File: src/rtl/music_pkg.sv
// Shared widths, mixer state encoding and sample saturation for the voice scheduler.
package music_pkg;
    localparam int NOTE_W   = 6;
    localparam int DUR_W    = 6;
    localparam int SAMPLE_W = 16;
    localparam int ACC_W    = 19;

    localparam logic signed [SAMPLE_W-1:0] SAMPLE_MAX = 16'sh7FFF;
    localparam logic signed [SAMPLE_W-1:0] SAMPLE_MIN = 16'sh8000;
    localparam logic signed [ACC_W-1:0]    ACC_MAX    = 19'sd32767;
    localparam logic signed [ACC_W-1:0]    ACC_MIN    = -19'sd32768;

    typedef enum logic [1:0] {IDLE, WAIT, SUM, OUT} mix_state_e;

    function automatic logic signed [SAMPLE_W-1:0] saturate(input logic signed [ACC_W-1:0] acc);
        if (acc > ACC_MAX)      return SAMPLE_MAX;
        else if (acc < ACC_MIN) return SAMPLE_MIN;
        else                    return acc[SAMPLE_W-1:0];
    endfunction
endpackage

File: src/rtl/sample_mixer.sv
// Per-sample collection FSM: waits for the active voices' samples (or a timeout),
// then emits one saturated sum.
module sample_mixer
    import music_pkg::*;
#(
    parameter int NUM_VOICES = 3,
    parameter int TIMEOUT    = 255
) (
    input  logic                            clk,
    input  logic                            reset,
    input  logic                            generate_next_sample,
    input  logic [NUM_VOICES-1:0]           voice_active,
    input  logic [SAMPLE_W*NUM_VOICES-1:0]  voice_samples,
    input  logic [NUM_VOICES-1:0]           voice_sample_ready,
    output logic signed [SAMPLE_W-1:0]      sample_out,
    output logic                            new_sample_ready
);
    localparam int CNT_W = $clog2(TIMEOUT + 1);

    mix_state_e                           state_q, state_d;
    logic [NUM_VOICES-1:0]                need_q, need_d;
    logic [NUM_VOICES-1:0]                got_q, got_d;
    logic [NUM_VOICES-1:0][SAMPLE_W-1:0]  latch_q, latch_d;
    logic [CNT_W-1:0]                     cnt_q, cnt_d;
    logic signed [SAMPLE_W-1:0]           sample_q, sample_d;
    logic                                 nsr_q, nsr_d;
    logic signed [ACC_W-1:0]              acc;

    // Missing voices were never marked in got_q, so they drop out of the sum.
    always_comb begin
        acc = '0;
        for (int i = 0; i < NUM_VOICES; i++) begin
            if (need_q[i] && got_q[i]) acc = acc + ACC_W'(signed'(latch_q[i]));
        end
    end

    always_comb begin
        state_d  = state_q;
        need_d   = need_q;
        got_d    = got_q;
        latch_d  = latch_q;
        cnt_d    = cnt_q;
        sample_d = sample_q;
        nsr_d    = 1'b0;
        case (state_q)
            IDLE: begin
                if (generate_next_sample) begin
                    need_d  = voice_active;
                    got_d   = '0;
                    cnt_d   = '0;
                    state_d = WAIT;
                end
            end
            WAIT: begin
                got_d = got_q | voice_sample_ready;
                for (int i = 0; i < NUM_VOICES; i++) begin
                    if (voice_sample_ready[i]) latch_d[i] = voice_samples[SAMPLE_W*i +: SAMPLE_W];
                end
                if (((got_d & need_q) == need_q) || (cnt_q == CNT_W'(TIMEOUT))) state_d = SUM;
                else cnt_d = cnt_q + 1'b1;
            end
            // Result is registered here so it is already valid during OUT.
            SUM: begin
                sample_d = saturate(acc);
                nsr_d    = 1'b1;
                state_d  = OUT;
            end
            OUT:     state_d = IDLE;
            default: state_d = IDLE;
        endcase
    end

    always_ff @(posedge clk or posedge reset) begin
        if (reset) begin
            state_q  <= IDLE;
            need_q   <= '0;
            got_q    <= '0;
            latch_q  <= '0;
            cnt_q    <= '0;
            sample_q <= '0;
            nsr_q    <= 1'b0;
        end else begin
            state_q  <= state_d;
            need_q   <= need_d;
            got_q    <= got_d;
            latch_q  <= latch_d;
            cnt_q    <= cnt_d;
            sample_q <= sample_d;
            nsr_q    <= nsr_d;
        end
    end

    assign sample_out       = sample_q;
    assign new_sample_ready = nsr_q;
endmodule

File: src/rtl/voice_scheduler.sv
// Voice allocation with stealing, per-voice beat countdown, and the sample mixer.
module voice_scheduler
    import music_pkg::*;
#(
    parameter int NUM_VOICES = 3,
    parameter int TIMEOUT    = 255
) (
    input  logic                            clk,
    input  logic                            reset,
    input  logic                            play,
    input  logic                            beat,
    input  logic                            load_new_note,
    input  logic [NOTE_W-1:0]               note,
    input  logic [DUR_W-1:0]                duration,
    input  logic                            generate_next_sample,
    input  logic [SAMPLE_W*NUM_VOICES-1:0]  voice_samples,
    input  logic [NUM_VOICES-1:0]           voice_sample_ready,
    output logic [NUM_VOICES-1:0]           voice_load,
    output logic [NOTE_W-1:0]               voice_note,
    output logic [DUR_W-1:0]                voice_duration,
    output logic [NUM_VOICES-1:0]           voice_active,
    output logic signed [SAMPLE_W-1:0]      sample_out,
    output logic                            new_sample_ready
);
    localparam int IDX_W = $clog2(NUM_VOICES);

    logic [NUM_VOICES-1:0][DUR_W-1:0] remaining_q, remaining_d;
    logic [NUM_VOICES-1:0]            voice_load_q, voice_load_d;
    logic [NOTE_W-1:0]                voice_note_q, voice_note_d;
    logic [DUR_W-1:0]                 voice_duration_q, voice_duration_d;
    logic [NUM_VOICES-1:0]            active;
    logic [NUM_VOICES-1:0]            sel_oh;
    logic [IDX_W-1:0]                 free_idx, steal_idx, sel_idx;
    logic [DUR_W-1:0]                 min_rem;
    logic                             any_free;
    logic                             load_ok;

    // A voice is active exactly while it has beats left.
    always_comb begin
        for (int i = 0; i < NUM_VOICES; i++) active[i] = (remaining_q[i] != '0);
    end

    assign load_ok = load_new_note && (note != '0) && (duration != '0);

    // Strict '<' keeps the lowest index on ties.
    always_comb begin
        any_free  = 1'b0;
        free_idx  = '0;
        steal_idx = '0;
        min_rem   = remaining_q[0];
        for (int i = NUM_VOICES - 1; i >= 0; i--) begin
            if (!active[i]) begin
                any_free = 1'b1;
                free_idx = IDX_W'(i);
            end
        end
        for (int i = 1; i < NUM_VOICES; i++) begin
            if (remaining_q[i] < min_rem) begin
                min_rem   = remaining_q[i];
                steal_idx = IDX_W'(i);
            end
        end
    end

    assign sel_idx = any_free ? free_idx : steal_idx;

    always_comb begin
        for (int i = 0; i < NUM_VOICES; i++) sel_oh[i] = load_ok && (sel_idx == IDX_W'(i));
    end

    // The freshly loaded voice takes the new duration and skips this cycle's beat.
    always_comb begin
        remaining_d      = remaining_q;
        voice_load_d     = sel_oh;
        voice_note_d     = voice_note_q;
        voice_duration_d = voice_duration_q;
        if (load_ok) begin
            voice_note_d     = note;
            voice_duration_d = duration;
        end
        for (int i = 0; i < NUM_VOICES; i++) begin
            if (sel_oh[i])                      remaining_d[i] = duration;
            else if (beat && play && active[i]) remaining_d[i] = remaining_q[i] - 1'b1;
        end
    end

    always_ff @(posedge clk or posedge reset) begin
        if (reset) begin
            remaining_q      <= '0;
            voice_load_q     <= '0;
            voice_note_q     <= '0;
            voice_duration_q <= '0;
        end else begin
            remaining_q      <= remaining_d;
            voice_load_q     <= voice_load_d;
            voice_note_q     <= voice_note_d;
            voice_duration_q <= voice_duration_d;
        end
    end

    sample_mixer #(
        .NUM_VOICES (NUM_VOICES),
        .TIMEOUT    (TIMEOUT)
    ) u_mixer (
        .clk                  (clk),
        .reset                (reset),
        .generate_next_sample (generate_next_sample),
        .voice_active         (active),
        .voice_samples        (voice_samples),
        .voice_sample_ready   (voice_sample_ready),
        .sample_out           (sample_out),
        .new_sample_ready     (new_sample_ready)
    );

    assign voice_load     = voice_load_q;
    assign voice_note     = voice_note_q;
    assign voice_duration = voice_duration_q;
    assign voice_active   = active;
endmodule

File: config.mk
export PLATFORM = asap7
export DESIGN_NAME = voice_scheduler
export DESIGN_NICKNAME = d
export VERILOG_FILES = /design/src/rtl/music_pkg.sv /design/src/rtl/sample_mixer.sv /design/src/rtl/voice_scheduler.sv
export SDC_FILE = /design/constraint.sdc
export NUM_CORES = 1
export LEC_CHECK = 0
export ABC_AREA = 1
export CORE_MARGIN = 2
export CORE_UTILIZATION = 60
export CORNER = BC
export CTS_CLUSTER_SIZE = 40
export DETAILED_ROUTE_END_ITERATION = 8
export DONT_BUFFER_PORTS = 1
export PLACE_DENSITY_LB_ADDON = 0.1
export SETUP_SLACK_MARGIN = 2.0
export SLEW_MARGIN = 20
export SYNTH_ARGS = -nofsm -noshare
export SYNTH_HDL_FRONTEND = slang
export SYNTH_SLANG_ARGS = --single-unit
File: constraint.sdc
# times in ps, capacitances in fF
create_clock -name clk -period 620 [get_ports clk]
set_input_delay 124 -clock clk [delete_from_list [all_inputs] [get_ports clk]]
set_output_delay 124 -clock clk [all_outputs]
set_load 5 [all_outputs]
==> results of run 1 <==
[per-layer routing]
layer	global-route usage [%]	vias to the layer above	part of all wire, %
M7	0	-	0
M6	0	0	0
M5	2.920	0	5.0
M4	3.313	79	11
M3	15.22	430	43
M2	21.04	4687	40
M1	-	3437	-
[worst max-delay path by stage]
stage,start,end,cells past startpoint
global placement,u_mixer.need_q[0],u_mixer.sample_out[2],21
global route,u_mixer.need_q[0],u_mixer.sample_out[7],21
detailed placement,u_mixer.need_q[0],u_mixer.sample_out[5],21
finish,u_mixer.need_q[0],u_mixer.sample_out[2],21
CTS,u_mixer.need_q[0],u_mixer.sample_out[5],21
floorplan,u_mixer.need_q[0],u_mixer.sample_out[0],24
[cells by family (layout without fill, tap and decap cells)]
kind of cell,count (synthesis),count (layout),synth area share [%]
xor+xnor,33,33,4.110
buf+inv,212,217,8.277
simple gates,393,393,29.17
other cells,1,114,0.03388
fa+ha+maj,8,8,0.9824
flops,114,114,33.47
compound gates,294,294,23.96
[final cells by class]
| type | instances | area share, % |
|---|---|---|
| flip-flops and latches | 114 | 30.77 |
| well taps | 106 | 2.201 |
| repair buffers | 4 | 0.2906 |
| multi-input cells | 728 | 53.52 |
| tie cells | 114 | 3.550 |
| inverters | 181 | 5.709 |
| clock inverters | 8 | 0.5294 |
| clock buffers | 24 | 3.436 |
[sequential cells by signal (all words and copies together) (netlist names), 2 cells and up]
signal	count
u_mixer.latch_q	48
voice_duration	6
remaining_q	18
u_mixer.need_q	3
voice_note	6
u_mixer.got_q	3
voice_load	3
u_mixer.cnt_q	8
u_mixer.state_q	2
u_mixer.sample_out	16
[per-stage QoR]
step | utilization, % | instances | total power, mW
finish | 67.32 | 1279 | 2.620
global placement | 64.65 | 1247 | 2.254
CTS | 67.32 | 1279 | 2.626
floorplan | - | 1168 | 2.163
global route | 67.32 | 1279 | 2.722
detailed placement | 64.65 | 1247 | 2.269
[placed cells by master (no fill, tap or decap), drive strengths merged]
cell,n
TIEHI,114
BUF,28
AOI211,3
OA22,2
OR2,2
AND5,1
AND4,1
AO221,2
NOR3,11
OR4,3
OR3,1
AO32,2
INV,189
DFFASRHQN,114
XNOR2,7
AO22,4
AOI21,74
AND2,43
NOR2,160
NAND3,25
OAI21,61
AO21,110
OA21,34
OR5,1
OA211,2
FA,3
XOR2,26
MAJ,5
AND3,17
NAND2,128
[cell usage after synthesis]
library cell  instances
AND2x2               43
AND3x1               17
AND4x1                1
AND5x1                1
AO21x1              110
AO221x1               2
AO22x1                4
AO32x1                2
AOI211x1              3
AOI21x1              74
BUFx2                22
BUFx3                 4
BUFx6f                5
DFFASRHQNx1         114
FAx1                  3
INVx1               175
INVx2                 6
MAJx2                 5
NAND2x1             123
NAND2x2               5
NAND3x1              24
NAND3x2               1
NOR2x1              158
NOR2x2                2
NOR3x1               11
OA211x2               2
OA21x2               34
OA22x2                2
OAI21x1              61
OR2x2                 2
OR3x1                 1
OR4x1                 3
OR5x1                 1
TIEHIx1               1
XNOR2x2               7
XOR2x1                1
XOR2x2               25
[report_power, final]
part	leakage [nW]	switching [mW]	internal, mW
sequential	13.1	0.128	0.445
clock	5.15	0.130	0.226
combinational	54.7	1.01	0.683
total	73.0	1.27	1.35
==> impl_metrics.toml, run 1 <==
[routing]
vias_per_cell = 6.750
wl_m4_microns = 269
vias = 8633
drt-total-wl_mm = 2.440
drt-m2-wl_microns = 988
drcViolationCount = 0
routedWlPerCell_microns = 1.908
drt-initial-drc-count = 119
drt_pass1_iterations = 4
drtAntennaViolNets = 0
wl_m3_mm = 1.058

[sta]
drv_slew = 0
tns_ps = 0
grt_setup_unrepaired = "false"
finalCritPeriodShare_pct = 83.79
report.final.setup_viol = 0
fmax_mhz = 1925
clock-skew-final_ps = 6.064
timing.final.ws_setup_ps = 100.5
tightest_slew_ps = 228.9
min_period_ps = 519.5
finalHoldViolations = 0
timing.hold.ws_ps = 41.22
slew_headroom_pct = 28.48

[critical_path]
crit_family = "compound AO/OA/AOI/OAI gates"
r2r_start = "u_mixer.need_q[0]"
crit_chain = "NOR2x2 > BUFx3 > NAND2x1 > NOR2x1 > INVx1 > NAND2x1 > NOR2x1 > AND2x2 > OAI21x1 > AO21x1 > AOI21x1 > NOR3x1 > INVx2 > NAND2x1 > OAI21x1 > OAI21x1 > OAI21x1 > OAI21x1 > AND2x2 > AO21x1 > AOI21x1"
required_ps = 666
slowest_delay_ps = 63
crit_slowest_cell = "DFFASRHQNx1"
reg2reg_setup_slack_ps = 101
reg2reg_to = "u_mixer.sample_out[2]"
reg2reg_depth = 21
cp-start-kind = "flip-flop"
critPathBufInv = 3
cp_max_fo = 16
worst_setup_path_end_kind = "flip-flop"
crit_type = "flip-flop to flip-flop"
critical-path-top-cell-by-count = "OAI21x1"
cp_data_arrival_time_ps = 565

[floorplan]
core-area_sq_um = 208.6
die_area_sq_um = 348.5
fp.dieH_microns = 18.67
initial_utilization_pct = 61.89
die_w_microns = 18.67
fp-row-count = 53
boundaryPins = 104

[min_path]
min_path_type = "flip-flop to flip-flop"
holdPathStages = 1
min_from = "u_mixer.cnt_q[7]"
worstHoldEndpoint = "u_mixer.cnt_q[7]"

[final_layout]
area_growth_pct = 8.786
multiInputGateArea_sq_um = 75.17
fillers = 1188
final_area_sq_um = 140.5
drive_gt1_share_pct = 14.58
fin_nets = 1232
regArea_sq_um = 43.22
n_antenna_cell = 0

[grt]
grt_pass1_wl_mm = 3.924
grt_max_degree = 60
grt_pass1_vias = 7866
grt.total_usage_pct = 8.598
overflow = 0

[cts]
cts_htree_levels = 4
numCtsBuffers = 17
tritoncts = "done"
hold_buffers = 0
post-cts-setup-buffer-count = 0
cts_buffer_depth = 2
cts_root_buf = "BUFx4"
path_clk_slew_ps = 11
cts_resized = 0
cts_num_sinks = 114
clk_latency_ps = 64

[status]
run_status = "finished, final reports clean"

[synth]
avgSynthCellArea_sq_um = 0.1224
syn_inst = 1055
synth_area_leaders = "DFFASRHQNx1 (33%), NOR2x1 (11%), NAND2x1 (8.3%)"
netlist_area_sq_um = 129.1
ys_ff_latch = 114
synth_area_leader_cell = "DFFASRHQNx1"
synth.top_cell.area_share_pct = 33.47
synthDistinctLibCells = 37
yosys_warnings = 1
yosysSeqAreaShare_pct = 33.47

[place]
gp_congestion = 0.5865
dpl.hpwl_mm = 1.965
numPortBuffers = 0
placed_cell_area_sq_um = 134.9
dp_slack_ps = 106.8

[flow_run]
cap_viol_max_count = 0

[pwr]
vdd_ir_drop_max_uv = 5567
p_leak_nw = 73.02
power_density_nw_per_um2 = 18650
Power figures use the tool's default switching activity.
==> inputs of run 2 (changes only) <==
--- a/config.mk
+++ b/config.mk
@@ -7,7 +7,7 @@
 export LEC_CHECK = 0
 export ABC_AREA = 1
 export CORE_MARGIN = 2
-export CORE_UTILIZATION = 60
+export CORE_UTILIZATION = 58
 export CORNER = BC
 export CTS_CLUSTER_SIZE = 40
 export DETAILED_ROUTE_END_ITERATION = 8
==> constraint.sdc (replaced) <==
# times in ps, capacitances in fF
create_clock -name clk -period 422 [get_ports clk]
set_input_delay 84.4 -clock clk [delete_from_list [all_inputs] [get_ports clk]]
set_output_delay 84.4 -clock clk [all_outputs]
set_load 5 [all_outputs]
==> run 2 against run 1 <==
Global-route usage fell by 0.075 points; die area grew 2.7%; final cell count increased by 4.8%; clock power is 36% higher; clock-buffer cell count fell by 7; core utilization up 0.74 points; fmax rose by 23%; highest routed layer unchanged; non-clock buffer count up 60.
==> impl_metrics.toml, run 2 (synthesis results as in run 1) <==
[floorplan]
boundaryPins = 104
fp-row-count = 54
initial_utilization_pct = 59.64
die_w_microns = 18.92
fp.dieH_microns = 18.92
core-area_sq_um = 216.5
die_area_sq_um = 358.0

[critical_path]
required_ps = 469
slowest_delay_ps = 48
cp_max_fo = 7
cp-start-kind = "flip-flop"
crit_chain = "NOR2x2 > BUFx6f > NAND3x2 > FAx1 > NOR2x1 > AO21x1 > INVx2 > FAx1 > BUFx3 > MAJx2 > NOR2x1 > OAI21x1 > AOI21x1 > AOI21x1 > NOR2x1 > OAI21x1 > OAI21x1 > AND2x2 > NOR2x1 > OAI21x1 > BUFx6f > NAND2x1 > AOI21x1"
worst_setup_path_end_kind = "flip-flop"
cp_data_arrival_time_ps = 468
crit_slowest_cell = "DFFASRHQNx1"
crit_type = "flip-flop to flip-flop"
reg2reg_setup_slack_ps = 1

[cts]
cts_num_sinks = 114
tritoncts = "done"
path_clk_slew_ps = 14
cts_buffer_depth = 2
cts_root_buf = "BUFx4"
hold_buffers = 0
clk_latency_ps = 64
numCtsBuffers = 17
cts_htree_levels = 4

[final_layout]
drive_gt1_share_pct = 19.55
regMostFlops = "u_mixer.latch_q"
final_util_pct = 68.07
fillers = 1228
largest_register_ffs = 48
n_antenna_cell = 0
area_growth_pct = 14.14
fin_nets = 1292
final_cell_mix = "INVx1 (172), NOR2x1 (158), NAND2x1 (116)"
mostFrequentLayoutCell = "INVx1"

[grt]
grt_pass1_vias = 8082
grt_max_degree = 115
grt.total_usage_pct = 8.523
overflow = 0
grt_pass1_wl_mm = 4.047

[pwr]
p_leak_nw = 79.16
vdd_ir_drop_max_uv = 8731
power_density_nw_per_um2 = 27380

[sta]
slew_headroom_pct = 28.16
tightest_slew_ps = 229.9
finalCritPeriodShare_pct = 99.76
grt_setup_unrepaired = "true"
min_period_ps = 421.0
clock-skew-final_ps = 4.600
drv_slew = 0
timing.hold.ws_ps = 20.53
fmax_mhz = 2375
report.final.setup_viol = 0
finalHoldViolations = 0

[routing]
drt_pass1_iterations = 3
vias = 8976
drt-total-wl_mm = 2.509
vias_per_cell = 6.694
wl_m3_mm = 1.090
drt-m2-wl_mm = 1.028
drt-initial-drc-count = 199
routedWlPerCell_microns = 1.871
drtAntennaViolNets = 0
wl_m4_microns = 291
drcViolationCount = 0

[place]
numPortBuffers = 0
dpl.hpwl_mm = 1.965
gp_congestion = 0.5628

[min_path]
min_path_type = "input port to flip-flop"

[flow_run]
cap_viol_max_count = 0

[status]
run_status = "finished, final reports clean"
-- run 2: changes by cell type in the layout (fill, tap and decap cells not counted), moves of 2 or more --
| cell | before | now |
|---|---|---|
| BUFx8 | 3 | 0 |
| BUFx3 | 3 | 56 |
| INVx1 | 174 | 172 |
| INVx2 | 7 | 9 |
| BUFx12 | 4 | 0 |
| CKINVDCx6p67 | 0 | 4 |
| NAND2x1 | 123 | 116 |
| INVx5 | 4 | 6 |
| NAND2x2 | 5 | 12 |
| BUFx6f | 1 | 7 |
-- run 2: power by group --
| group | leakage, nW | internal, mW | total [mW] | switching (mW) |
|---|---|---|---|---|
| Clock | 4.57 | 0.255 | 0.484 | 0.229 |
| Combinational | 61.5 | 1.16 | 2.71 | 1.55 |
| Sequential | 13.1 | 0.654 | 0.837 | 0.183 |
-- run 2: worst paths after layout --
kind                                   start  cells past startpoint                      to
min                        voice_samples[30]                      1     u_mixer.latch_q[30]
min reg2reg                 u_mixer.cnt_q[7]                      1        u_mixer.cnt_q[7]
max in group asynchronous              reset                      2      u_mixer.state_q[0]
max reg2reg                u_mixer.need_q[0]                     23  u_mixer.sample_out[11]
max                        u_mixer.need_q[0]                     23  u_mixer.sample_out[11]
min in group asynchronous              reset                      2     u_mixer.latch_q[13]
-- run 2: layer usage --
metal	vias to the layer above	track usage, %	share of wire (%)
M3	435	14.78	43
M5	0	2.511	3.9
M7	-	0	0
M4	80	3.574	12
M2	4906	21.31	41
M1	3555	-	-
M6	0	0	0
-- run 2: layout make-up --
cell class | instances | area, sq um | share of cell area [%]
clock buffers | 17 | 3.368 | 2.285
flip-flops and latches | 114 | 43.22 | 29.32
clock inverters | 15 | 2.901 | 1.969
tie cells | 114 | 4.986 | 3.383
well taps | 108 | 3.149 | 2.137
inverters | 181 | 8.048 | 5.461
repair buffers | 64 | 5.992 | 4.066
multi-input cells | 728 | 75.71 | 51.37
-- run 2: stage by stage --
| step | std cells | power, mW | setup slack [ps] | setup TNS, ps | cell area (sq um) |
|---|---|---|---|---|---|
| after detailed placement | 1283 | 3.441 | 2.029 | 0 | 138.4 |
| after floorplan | 1168 | 3.183 | -20.28 | -204.7 | 134.3 |
| final | 1341 | 4.035 | 1.006 | 0 | 147.4 |
| after global placement | 1283 | 3.416 | 5.896 | 0 | 138.4 |
| after CTS | 1319 | 3.948 | 1.909 | 0 | 145.1 |
| after global routing | 1341 | 4.200 | -15.33 | -206.6 | 147.4 |
-- run 2: what timing repair did --
item | CTS | global route
pin swaps | 4 | 25
cloned | 0 | 2
setup buffers | 4 | 20
setup endpoints to repair | 15 | 15
resized for setup | 1 | 8
-- run 2: worst max-delay path, delay by kind of cell, from the launching register on --
kind | cells | cell delay [ps]
AO/OA/AOI/OAI | 8 | 108
adder cells (fa/ha/maj) | 3 | 77
buffers and inverters | 4 | 65
flip-flops | 1 | 48
AND/OR/NAND/NOR | 8 | 102
